**src/rtl/alu_issue_ctrl.sv**
```systemverilog
// Issue controller: 8x16 register file, operand issue to an external ALU, writeback and flags.
// Optional macro ISSUE_TIMEOUT_EN aborts a WAIT that lasts TIMEOUT_CYC cycles without alu_done.
module alu_issue_ctrl #(
   parameter int TIMEOUT_CYC = 63
) (
   input  logic        clk,
   input  logic        reset,
   input  logic        instr_valid,
   input  logic [15:0] instr,
   output logic        instr_ready,
   input  logic        ld_en,
   input  logic [2:0]  ld_addr,
   input  logic [15:0] ld_data,
   input  logic [2:0]  dbg_addr,
   output logic [15:0] dbg_data,
   output logic [15:0] alu_a,
   output logic [15:0] alu_b,
   output logic [2:0]  alu_opcode,
   input  logic [31:0] alu_result,
   input  logic        alu_done,
   output logic        busy,
   output logic        carry_flag,
   output logic        illegal_op,
   output logic        timeout_err
);

   localparam logic [1:0] S_IDLE  = 2'd0;
   localparam logic [1:0] S_ISSUE = 2'd1;
   localparam logic [1:0] S_WAIT  = 2'd2;
   localparam logic [1:0] S_WB    = 2'd3;

   localparam logic [2:0] OP_ADD  = 3'b000;
   localparam logic [2:0] OP_SUB  = 3'b001;
   localparam logic [2:0] OP_MUL  = 3'b010;
   localparam logic [2:0] OP_NONE = 3'b111;

   logic [1:0]  state_q, state_d;
   logic [2:0]  op_q, op_d;
   logic [2:0]  rd_q, rd_d;
   logic [2:0]  rs1_q, rs1_d;
   logic [2:0]  rs2_q, rs2_d;
   logic [15:0] alu_a_q, alu_a_d;
   logic [15:0] alu_b_q, alu_b_d;
   logic [2:0]  alu_op_q, alu_op_d;
   logic [31:0] res_q, res_d;
   logic        carry_q, carry_d;
   logic        illegal_q, illegal_d;
   logic [15:0] rf_q [8];
   logic [15:0] rf_d [8];
   logic        timeout_hit;
   logic        unused_instr_bits;

   assign unused_instr_bits = ^instr[3:0];

`ifdef ISSUE_TIMEOUT_EN
   localparam int CW = (TIMEOUT_CYC > 1) ? $clog2(TIMEOUT_CYC + 1) : 1;

   logic [CW-1:0] wait_cnt_q;
   logic          timeout_q;

   // Counter holds the number of WAIT cycles already completed.
   assign timeout_hit = (state_q == S_WAIT) && !alu_done && (wait_cnt_q == CW'(TIMEOUT_CYC - 1));
   assign timeout_err = timeout_q;

   always_ff @(posedge clk or posedge reset) begin
      if (reset) begin
         wait_cnt_q <= '0;
         timeout_q  <= 1'b0;
      end else begin
         wait_cnt_q <= (state_q == S_WAIT) ? wait_cnt_q + 1'b1 : '0;
         if (timeout_hit) timeout_q <= 1'b1;
      end
   end
`else
   assign timeout_hit = 1'b0;
   assign timeout_err = 1'b0;
`endif

   always_comb begin
      // NOTE: every next-state signal gets a default first, so no path infers a latch.
      state_d   = state_q;
      op_d      = op_q;
      rd_d      = rd_q;
      rs1_d     = rs1_q;
      rs2_d     = rs2_q;
      alu_a_d   = alu_a_q;
      alu_b_d   = alu_b_q;
      alu_op_d  = alu_op_q;
      res_d     = res_q;
      carry_d   = carry_q;
      illegal_d = illegal_q;
      rf_d      = rf_q;

      // Load goes first so a same-cycle writeback to the same register overrides it.
      if (ld_en) rf_d[ld_addr] = ld_data;

      case (state_q)
         S_IDLE: begin
            if (instr_valid) begin
               if (instr[15:13] == OP_ADD || instr[15:13] == OP_SUB || instr[15:13] == OP_MUL) begin
                  op_d    = instr[15:13];
                  rd_d    = instr[12:10];
                  rs1_d   = instr[9:7];
                  rs2_d   = instr[6:4];
                  state_d = S_ISSUE;
               end else begin
                  illegal_d = 1'b1;
               end
            end
         end
         S_ISSUE: begin
            alu_a_d  = rf_q[rs1_q];
            alu_b_d  = rf_q[rs2_q];
            alu_op_d = op_q;
            state_d  = S_WAIT;
         end
         S_WAIT: begin
            if (alu_done) begin
               res_d   = alu_result;
               state_d = S_WB;
            end else if (timeout_hit) begin
               alu_op_d = OP_NONE;
               state_d  = S_IDLE;
            end
         end
         default: begin
            rf_d[rd_q] = res_q[15:0];
            if (op_q == OP_MUL && rd_q != 3'd7) rf_d[rd_q + 3'd1] = res_q[31:16];
            if (op_q == OP_ADD) carry_d = res_q[16];
            if (op_q == OP_SUB) carry_d = res_q[31];
            alu_op_d = OP_NONE;
            state_d  = S_IDLE;
         end
      endcase
   end

   always_ff @(posedge clk or posedge reset) begin
      if (reset) begin
         state_q   <= S_IDLE;
         op_q      <= OP_ADD;
         rd_q      <= '0;
         rs1_q     <= '0;
         rs2_q     <= '0;
         alu_a_q   <= '0;
         alu_b_q   <= '0;
         alu_op_q  <= OP_NONE;
         res_q     <= '0;
         carry_q   <= 1'b0;
         illegal_q <= 1'b0;
         // NOTE: the register file must read 0 after reset, so it is flops with reset, not RAM.
         for (int i = 0; i < 8; i++) rf_q[i] <= '0;
      end else begin
         state_q   <= state_d;
         op_q      <= op_d;
         rd_q      <= rd_d;
         rs1_q     <= rs1_d;
         rs2_q     <= rs2_d;
         alu_a_q   <= alu_a_d;
         alu_b_q   <= alu_b_d;
         alu_op_q  <= alu_op_d;
         res_q     <= res_d;
         carry_q   <= carry_d;
         illegal_q <= illegal_d;
         for (int i = 0; i < 8; i++) rf_q[i] <= rf_d[i];
      end
   end

   assign instr_ready = (state_q == S_IDLE);
   assign busy        = (state_q != S_IDLE);
   assign dbg_data    = rf_q[dbg_addr];
   assign alu_a       = alu_a_q;
   assign alu_b       = alu_b_q;
   assign alu_opcode  = alu_op_q;
   assign carry_flag  = carry_q;
   assign illegal_op  = illegal_q;

endmodule

```
**config.mk**
```make
export PLATFORM = asap7
export DESIGN_NAME = alu_issue_ctrl
export DESIGN_NICKNAME = d
export VERILOG_FILES = /design/src/rtl/alu_issue_ctrl.sv
export SDC_FILE = /design/constraint.sdc
export NUM_CORES = 1
export LEC_CHECK = 0
export BUFFER_PORTS_ARGS = -buffer_cell BUFx4_ASAP7_75t_R
export CORE_MARGIN = 1
export CORE_UTILIZATION = 35
export CORNER = BC
export DETAILED_ROUTE_END_ITERATION = 7
export GPL_TIMING_DRIVEN = 0
export PLACE_DENSITY = 0.58
export REMOVE_ABC_BUFFERS = 1
export SLEW_MARGIN = 0
export SYNTH_ARGS = -nofsm -noshare
export SYNTH_HDL_FRONTEND = slang
export SYNTH_SLANG_ARGS = --single-unit
```
**constraint.sdc**
```tcl
# times in ps, capacitances in fF
create_clock -name clk -period 820 [get_ports clk]
set_clock_uncertainty 10 [all_clocks]
set_input_delay 164 -clock clk [delete_from_list [all_inputs] [get_ports clk]]
set_output_delay 164 -clock clk [all_outputs]
set_load 10 [all_outputs]
```
==> impl_metrics.ini, run 1 <==
[status]
status = finished, final reports clean

[routing]
wl_per_cell_um = 3.39
drc = 0
final_antenna_net_count = 0
vias_per_cell = 8.74
drt_iter0_markers = 540
vias = 18600
drt_pass1_iterations = 5
wl_mm = 7.20

[worst_setup_path]
arrival_ps = 444
endpoint_kind = primary output
r2r_slack_ps = 376
crit_required_ps = 646
crit_path_max_fanout = 33
rr_worst_depth = 4
r2r_end = rf_q[92]$_DFF_PP0_
path_class = in2out
rr_startpoint = rd_q[2]$_DFFE_PP0P_
cp-start-kind = primary input

[global_route]
gr-usage-m4 = 0.0276
use_m2 = 0.268
grt_max_degree = 129
grt-ovfl-total = 0
top_usage_layer = M2
grtUsagem3 = 0.231
grt_pass1_vias = 16000
grt_pass1_wl_mm = 10.1
grt_usage = 0.113

[synth]
async_reset_ff_frac = 1.00
syn_inst = 1712
synth_area_sq_um = 223
ys_types = 35
syn_avg_cell_area_sq_um = 0.130
yosysSeqAreaShare = 0.359
synth-seq-cells = 211
synth_warnings = 1
synth_flop_cell = DFFASRHQNx1

[timing]
fin_crit_sh = 0.753
rsz0062_at_grt = false
final_hold_viol_count = 0
tightestPinTransition_ps = 273
whs_ps = 29.8
slew_viol_final = 0
fmax_ghz = 1.62
relSlewSlack = 0.146
fin_crit_ps = 618
tns_ps = 0
setup_viol = 0

[hold_path]
hold_path.class = reg2reg
hold_path_depth = 1
min_from = alu_opcode[1]$_DFFE_PP1N_
holdPathEnd = alu_opcode[1]$_DFFE_PP1N_

[floorplanning]
initial_core_util = 0.353
core_sq_um = 632
die_w_um = 27.2
ios = 131
design.die.area_sq_um = 741
die_y_um = 27.2
num_rows = 93

[pwr]
power.density_nw_per_um2 = 11600
p_leak_uw = 0.130
ir_drop_uv = 3480

[cts]
postCtsHoldBufs = 0
cts.clk_slew.worst_paths_ps = 12
cts-resized-gates = 0
tritoncts = built
cts_buffers = 15
postCtsSetupBuffers = 0
cts_sinks = 211
htree_num_levels = 1
cts_root_buf = BUFx8
clock_latency_ps = 65
cts.path.max_buffers = 3

[cells_and_area]
fin_cells = 2127
drive_above_1_share = 0.296
layout_common_cells = NAND2x1 (302), DFFASRHQNx1 (211), TIEHIx1 (211)
diodes = 0
nets = 1964
final_common_cell = NAND2x1
area_growth_pct = 11.5
final_area_sq_um = 248

[place]
dp_hpwl_mm = 4.18
port-buffer-count = 125
dpl_cell_area_sq_um = 242
dpl.cell_count = 2103
gp_congestion = 0.565

[flow_run]
cap_viol_max_count = 0
-- routing by layer --
| layer | vias up | wire, um |
|---|---|---|
| M2 | 10500 | 2600 |
| M7 | - | 2 |
| M3 | 1646 | 3470 |
| M5 | 3 | 236 |
| M6 | 3 | 0 |
| M4 | 176 | 897 |
| M1 | 6218 | - |
-- per-stage QoR --
step                power [uW]   util  worst slack [ps]
floorplan                 2230      -              97.7
global placement          2570  0.374             -64.2
detailed placement        2530  0.383               213
CTS                       2860  0.392               213
global route              2950  0.393               199
finish                    2880  0.393               202
-- cell type report --
class                   count  area [sq um]
clock buffers              19          4.99
inverters                 152          6.77
well taps                 233          6.79
tie cells                 212          9.27
repair buffers            148          19.2
fillers                  3129           384
multi-input cells        1149           121
flip-flops and latches    211          80.0
clock inverters             3         0.496
-- logic make-up after synthesis --
logic type / share of synthesized area
buffers and inverters: 0.0985
xor gates and xnor gates: 0.000720
and+or+nand+nor: 0.198
AOI/OAI and AO/OA: 0.343
DFF: 0.359
other: 0.000393
-- worst max-delay path, cell delays in order --
cell and delay, ps:
BUFx4 33, INVx1 93, OA211x2 69, OR3x1 22
OA21x2 16, BUFx4 26
-- synthesized netlist by cell type, types with 19 or more instances --
cell / n / share of area
OAI22x1: 48 / 0.031
DFFASRHQNx1: 211 / 0.36
AOI22x1: 66 / 0.043
OA21x2: 124 / 0.057
NOR2x1: 70 / 0.027
OA211x2: 192 / 0.10
AO21x1: 91 / 0.036
OR5x1: 32 / 0.017
OR3x1: 24 / 0.0094
AO22x1: 32 / 0.019
INVx1: 149 / 0.029
NAND2x1: 302 / 0.12
OR2x2: 34 / 0.013
AO32x1: 64 / 0.034
AOI21x1: 19 / 0.0099
BUFx2: 173 / 0.057
-- power by group --
| part | leakage, uW | switching (uW) | internal (uW) |
|---|---|---|---|
| sequential | 0.0257 | 299 | 689 |
| combinational | 0.0993 | 817 | 746 |
| clock | 0.00518 | 153 | 173 |
-- registers in the layout (all words and copies together), names as in the netlist, 2 cells and up --
name        count
alu_a          16
alu_b          16
alu_opcode      3
op_q            3
rd_q            3
res_q          32
rf_q          128
rs1_q           3
rs2_q           3
state_q         2
-- worst max path at each step --
stage | slack, ps | to | startpoint | cells after the start
after floorplan | 98 | alu_opcode[0]$_DFFE_PP1N_ | reset | 1
after global placement | -64 | alu_opcode[1]$_DFFE_PP1N_ | reset | 2
after detailed placement | 213 | dbg_data[11] | dbg_addr[0] | 6
after CTS | 213 | dbg_data[11] | dbg_addr[0] | 6
after global routing | 199 | dbg_data[6] | dbg_addr[0] | 6
final | 202 | dbg_data[11] | dbg_addr[0] | 6
No activity file was read; power rests on OpenSTA's default activity.
==> run 2: changes to the inputs <==
--- a/config.mk
+++ b/config.mk
@@ -11,7 +11,7 @@
 export CORNER = BC
 export DETAILED_ROUTE_END_ITERATION = 7
 export GPL_TIMING_DRIVEN = 0
-export PLACE_DENSITY = 0.58
+export PLACE_DENSITY = 0.6
 export REMOVE_ABC_BUFFERS = 1
 export SLEW_MARGIN = 0
 export SYNTH_ARGS = -nofsm -noshare
==> constraint.sdc (replaced) <==
# times in ps, capacitances in fF
create_clock -name clk -period 565 [get_ports clk]
set_clock_uncertainty 10 [all_clocks]
set_input_delay 113 -clock clk [delete_from_list [all_inputs] [get_ports clk]]
set_output_delay 113 -clock clk [all_outputs]
set_load 10 [all_outputs]
==> run 2 against run 1 <==
Against the previous run:
- first-iteration DRC count up 4.3%
- via count down 0.27%
- final cell count about the same
- core utilization up 0.067 points
- final area up 0.17%
- global-route usage down 0.31 points
- sequential power up 45%
==> impl_metrics.ini, run 2 (synthesized netlist as in run 1, its figures left out) <==
[worst_setup_path]
crit_required_ps = 442
cp_cell_sequence = BUFx4, INVx1, OA211x2, OR3x1, OA21x2, BUFx4
cp.depth = 6
rr_startpoint = rd_q[2]$_DFFE_PP0P_
crit_path_frequent_cell = BUFx4
r2r_slack_ps = 152
startpoint = dbg_addr[0]
rr_worst_depth = 4
crit_path_max_fanout = 33
cp_top_family = buffers and inverters
cpPeakStageDelay_ps = 92
crit_slowest_cell = INVx1
arrival_ps = 389
cp-start-kind = primary input
endpoint_kind = primary output
critPathCapture = dbg_data[12]
crit_buf_inv = 3
r2r_end = rf_q[94]$_DFF_PP0_
path_class = in2out

[global_route]
grt_pass1_vias = 15700
grt_pass1_wl_mm = 9.88
top_usage_layer = M2
grt-ovfl-total = 0
grtUsagem3 = 0.220
grt_max_degree = 129
grt_usage = 0.110
gr-usage-m4 = 0.0289
use_m2 = 0.264

[cells_and_area]
final_common_cell = NAND2x1
fin_cells = 2129
nets = 1963
largest_reg_flops = 128
drive_above_1_share = 0.296
max_flop_register = rf_q
layout_common_cells = NAND2x1 (302), DFFASRHQNx1 (211), TIEHIx1 (211)
area_growth_pct = 11.7
top_regs = rf_q x128, res_q x32
final_area_sq_um = 249
diodes = 0

[pwr]
p_seq_frac = 0.342
ir_drop_uv = 4740
p_sw_uw = 1830
p_leak_uw = 0.131
power.density_nw_per_um2 = 16900
p_clk_frac = 0.119
power.internal_uw = 2360
p_comb_frac = 0.540
sw_frac_of_total = 0.436

[routing]
drt_pass1_iterations = 4
wl_per_cell_um = 3.29
drc = 0
vias_per_cell = 8.71
vias = 18500
drt_iter0_markers = 563
final_antenna_net_count = 0
wl_mm = 7.01

[cts]
cts.clk_slew.worst_paths_ps = 13
cts_root_buf = BUFx8
htree_num_levels = 1
cts_buffers = 14
postCtsHoldBufs = 0
cts.path.max_buffers = 3
tritoncts = built
clock_latency_ps = 67
cts_sinks = 211
cts-resized-gates = 0
postCtsSetupBuffers = 0

[flow_run]
cap_viol_max_count = 0

[timing]
finalWorstSetupSlack_ps = 53.5
fin_crit_ps = 512
slew_viol_final = 0
relSlewSlack = 0.162
fin_crit_sh = 0.905
tightestPinTransition_ps = 268
fmax_ghz = 1.95
final_hold_viol_count = 0
rsz0062_at_grt = false
setup_viol = 0

[floorplanning]
num_rows = 93
initial_core_util = 0.353
core_sq_um = 632
ios = 131
design.die.area_sq_um = 741
die_y_um = 27.2
die_w_um = 27.2

[place]
dpl.cell_count = 2103
port-buffer-count = 125
gp_congestion = 0.563
dpl_cell_area_sq_um = 242
dp_hpwl_mm = 4.21
pre_cts_slack_ps = 63.0

[status]
status = finished, final reports clean

[hold_path]
hold_path.class = reg2reg
==> run 2: cell type report <==
class	count	area, sq um
well taps	233	6.79
fillers	3056	383
repair buffers	148	19.3
inverters	152	6.77
flip-flops and latches	211	80.0
clock buffers	23	5.74
clock inverters	1	0.0729
multi-input cells	1149	121
tie cells	212	9.27
==> run 2: per-layer routing <==
metal	vias to the layer above	share of wire	routed length [um]
M5	3	0.029	204
M1	6219	-	-
M2	10500	0.36	2500
M4	171	0.13	945
M6	0	0.00043	3
M3	1663	0.48	3350
M7	-	0	0
==> run 2: metrics by stage <==
stage	total power [uW]	hold slack (ps)	util	setup TNS, ps
CTS	4160	29.6	0.393	0
global placement	3720	28.8	0.374	-31571
finish	4190	29.7	0.394	0
floorplan	3240	27.4	-	-319
global route	4300	31.0	0.394	0
detailed placement	3670	28.6	0.383	0
==> run 2: worst min path at each step <==
| stage | startpoint | end | slack, ps | cells past startpoint |
|---|---|---|---|---|
| final | alu_opcode[0]$_DFFE_PP1N_ | alu_opcode[0]$_DFFE_PP1N_ | 30 | 1 |
| after global routing | alu_opcode[2]$_DFFE_PP1N_ | alu_opcode[2]$_DFFE_PP1N_ | 31 | 1 |
| after CTS | alu_opcode[0]$_DFFE_PP1N_ | alu_opcode[0]$_DFFE_PP1N_ | 30 | 1 |
| after detailed placement | alu_opcode[0]$_DFFE_PP1N_ | alu_opcode[0]$_DFFE_PP1N_ | 29 | 1 |
| after global placement | alu_opcode[2]$_DFFE_PP1N_ | alu_opcode[2]$_DFFE_PP1N_ | 29 | 1 |
| after floorplan | alu_opcode[0]$_DFFE_PP1N_ | alu_opcode[0]$_DFFE_PP1N_ | 27 | 1 |
==> run 2: power by group through the flow <==
| stage | combinational, uW | sequential (uW) | clock, uW |
|---|---|---|---|
| 4_1_cts | 2240 | 1430 | 501 |
| 5_1_grt | 2330 | 1450 | 518 |
| 6_report | 2260 | 1430 | 498 |
| 3_5_place_dp | 2230 | 1440 | 0 |
| 2_1_floorplan | 1770 | 1470 | 0 |
| 3_3_place_gp | 2160 | 1560 | 0 |
==> run 2: worst register-to-register path: stages, from the launching register on <==
cell and delay [ps]:
DFFASRHQNx1 113, INVx3 59, OR3x1 115, AO21x2 78, AO32x1 32
==> run 3: changes to the inputs <==
--- a/config.mk
+++ b/config.mk
@@ -5,13 +5,14 @@
 export SDC_FILE = /design/constraint.sdc
 export NUM_CORES = 1
 export LEC_CHECK = 0
-export BUFFER_PORTS_ARGS = -buffer_cell BUFx4_ASAP7_75t_R
+export ABC_AREA = 1
 export CORE_MARGIN = 1
 export CORE_UTILIZATION = 35
 export CORNER = BC
 export DETAILED_ROUTE_END_ITERATION = 7
+export DONT_BUFFER_PORTS = 1
 export GPL_TIMING_DRIVEN = 0
-export PLACE_DENSITY = 0.6
+export PLACE_DENSITY = 0.58
 export REMOVE_ABC_BUFFERS = 1
 export SLEW_MARGIN = 0
 export SYNTH_ARGS = -nofsm -noshare
==> run 3 against run 2 <==
Against the previous run:
- non-clock buffer count shrank 102
- fmax decreased by 4.0%
- register-to-register slack got worse by 120 ps
- sequential power up 9%
- combinational power increased by 43%
- critical path type is now reg2reg
- largest cell class unchanged
- highest routed layer is now M5
==> impl_metrics.ini, run 3 <==
[status]
status = finished, final reports clean

[global_route]
grt_pass1_vias = 19600
grt_max_degree = 66
grt_pass1_wl_mm = 12.6
grt_usage = 0.111
grt-ovfl-total = 0

[floorplanning]
core_sq_um = 821
die_y_um = 30.7
num_rows = 106
die_w_um = 30.7
design.die.area_sq_um = 944
ios = 131
initial_core_util = 0.352

[worst_setup_path]
endpoint_kind = flop
crit_path_max_fanout = 34
cp.depth = 6
r2r_end = rf_q[73]$_DFF_PP0_
startpoint = state_q[1]$_DFFE_PP0P_
critPathCapture = rf_q[73]$_DFF_PP0_
rr_worst_depth = 6
crit_buf_inv = 2
path_class = reg2reg
rr_startpoint = state_q[1]$_DFFE_PP0P_
r2r_slack_ps = 32
crit_path_frequent_cell = NOR2x1
crit_required_ps = 611
cpPeakStageDelay_ps = 115
arrival_ps = 579
cp_top_family = simple AND/OR/NAND/NOR gates
crit_slowest_cell = NOR2x1
cp_cell_sequence = NOR2x2, BUFx16f, INVx3, NOR2x1, NOR2x1, NOR2x1
cp-start-kind = flop

[routing]
wl_per_cell_um = 3.36
vias = 21700
final_antenna_net_count = 0
wl_mm = 8.92
drt_iter0_markers = 353
drt_pass1_iterations = 4
drc = 0
vias_per_cell = 8.19

[pwr]
finalPower_uw = 5290
p_leak_uw = 0.157
ir_drop_uv = 4270
power.density_nw_per_um2 = 17200

[cts]
cts.path.max_buffers = 3
htree_num_levels = 1
clock_latency_ps = 68
cts_root_buf = BUFx8
cts-resized-gates = 0
cts_sinks = 211
cts_buffers = 15
cts.clk_slew.worst_paths_ps = 14
tritoncts = built
postCtsHoldBufs = 0

[timing]
relSlewSlack = 0.0639
finalWorstSetupSlack_ps = 32.3
fmax_ghz = 1.88
fin_crit_sh = 0.943
rsz0062_at_grt = false
slew_viol_final = 0
setup_viol = 0
tightestPinTransition_ps = 300
whs_ps = 31.7
fin_crit_ps = 533
final_hold_viol_count = 0

[synth]
yosysMostFrequentCell = NOR2x1
synth_flop_cell = DFFASRHQNx1
syn_inst = 2345
syn_avg_cell_area_sq_um = 0.123
synth-seq-cells = 211
synth_area_sq_um = 289
ys_top_cells_by_count = NOR2x1 (400), OAI21x1 (281), AOI21x1 (223), AO21x1 (218)
yosysTopAreaCell = DFFASRHQNx1
ys_top_cells_by_area = DFFASRHQNx1 (28%), NOR2x1 (12%), OAI21x1 (11%), AOI21x1 (9.0%), AO21x1 (6.6%)
synth_warnings = 1
yosysTopAreaCellShare = 0.277
ys_types = 28
async_reset_ff_frac = 1.00
yosysSeqAreaShare = 0.277

[cells_and_area]
layout_common_cells = NOR2x1 (395), OAI21x1 (281), AOI21x1 (223)
drive_above_1_share = 0.111
nets = 2456
final_common_cell = NOR2x1
multi_input_area_sq_um = 184
max_flop_register = rf_q
largest_reg_flops = 128
diodes = 0
top_regs = rf_q x128, res_q x32
fillers = 3975
regArea_sq_um = 80.0
area_growth_pct = 6.47

[flow_run]
cap_viol_max_count = 0

[place]
gp_congestion = 0.558
pre_cts_slack_ps = 6.23
port-buffer-count = 0
dp_hpwl_mm = 5.62

[hold_path]
hold_path.class = reg2reg
## run 3: cell types whose count changed after synthesis, sizes merged, moves of 82 or more
cell,change
AO21,+125
AOI21,+204
NAND2,-82
NAND3,+112
NOR2,+361
OA21,-84
OA211,-192
OAI21,+277
## run 3: stage by stage
step           TNS (ps)  utilization  instances  cell area [sq um]
5_1_grt               0        0.375       2654                307
3_5_place_dp          0        0.367       2627                301
4_1_cts               0        0.374       2651                307
2_1_floorplan    -22610            -       2318                280
6_report              0        0.375       2654                307
3_3_place_gp     -92397        0.350       2584                288
## run 3: timing repair
| item | 4_1_cts | 5_1_grt |
|---|---|---|
| setup buffers | 0 | 1 |
| endpoints found under the hold margin | 0 | 0 |
| endpoints found under the setup margin | 0 | 32 |
## run 3: where the power goes
group          total [uW]  internal (uW)  switching (uW)
combinational        3240           1290            1950
sequential           1560            992             571
clock                 486            253             233
total                5290           2530            2750
## run 3: worst reg2reg max path, stage delays in order, from the launching register on
cell         delay, ps
DFFASRHQNx1        109
NOR2x2              80
BUFx16f             50
INVx3               84
NOR2x1             138
NOR2x1              37
NOR2x1              13
## run 3: logic make-up (layout without fill, tap and decap cells)
group | Yosys count | count (layout) | synth area share
AO/OA/AOI/OAI | 845 | 845 | 0.329
buffers and inverters | 407 | 240 | 0.0887
flip-flops | 211 | 211 | 0.277
other | 2 | 212 | 0.000303
AND/OR/NAND/NOR | 880 | 880 | 0.305
## run 3: area by class of cell
| class | count | share of cell area |
|---|---|---|
| clock buffers | 20 | 0.0164 |
| clock inverters | 4 | 0.00218 |
| inverters | 170 | 0.0250 |
| multi-input cells | 1725 | 0.598 |
| flip-flops and latches | 211 | 0.260 |
| well taps | 266 | 0.0252 |
| tie cells | 212 | 0.0302 |
| repair buffers | 46 | 0.0431 |
## run 3: worst min-delay path by stage
| stage | from | to | slack, ps | depth (start not counted) |
|---|---|---|---|---|
| global placement | alu_opcode[1]$_DFFE_PP1N_ | alu_opcode[1]$_DFFE_PP1N_ | 31 | 1 |
| CTS | reset | op_q[0]$_DFFE_PP0P_ | 30 | 1 |
| global route | reset | rf_q[71]$_DFF_PP0_ | 30 | 1 |
| finish | alu_opcode[0]$_DFFE_PP1N_ | alu_opcode[0]$_DFFE_PP1N_ | 32 | 1 |
| detailed placement | alu_opcode[0]$_DFFE_PP1N_ | alu_opcode[0]$_DFFE_PP1N_ | 31 | 1 |
| floorplan | alu_opcode[0]$_DFFE_PP1N_ | alu_opcode[0]$_DFFE_PP1N_ | 30 | 1 |
## run 3: routing by layer
| layer | vias to the layer above | global-route usage | routed length, um |
|---|---|---|---|
| M3 | 1433 | 0.249 | 4660 |
| M7 | - | 0 | 0 |
| M5 | 0 | 0.0198 | 230 |
| M1 | 7551 | - | - |
| M4 | 189 | 0.0278 | 917 |
| M6 | 0 | 0 | 0 |
| M2 | 12600 | 0.241 | 3100 |
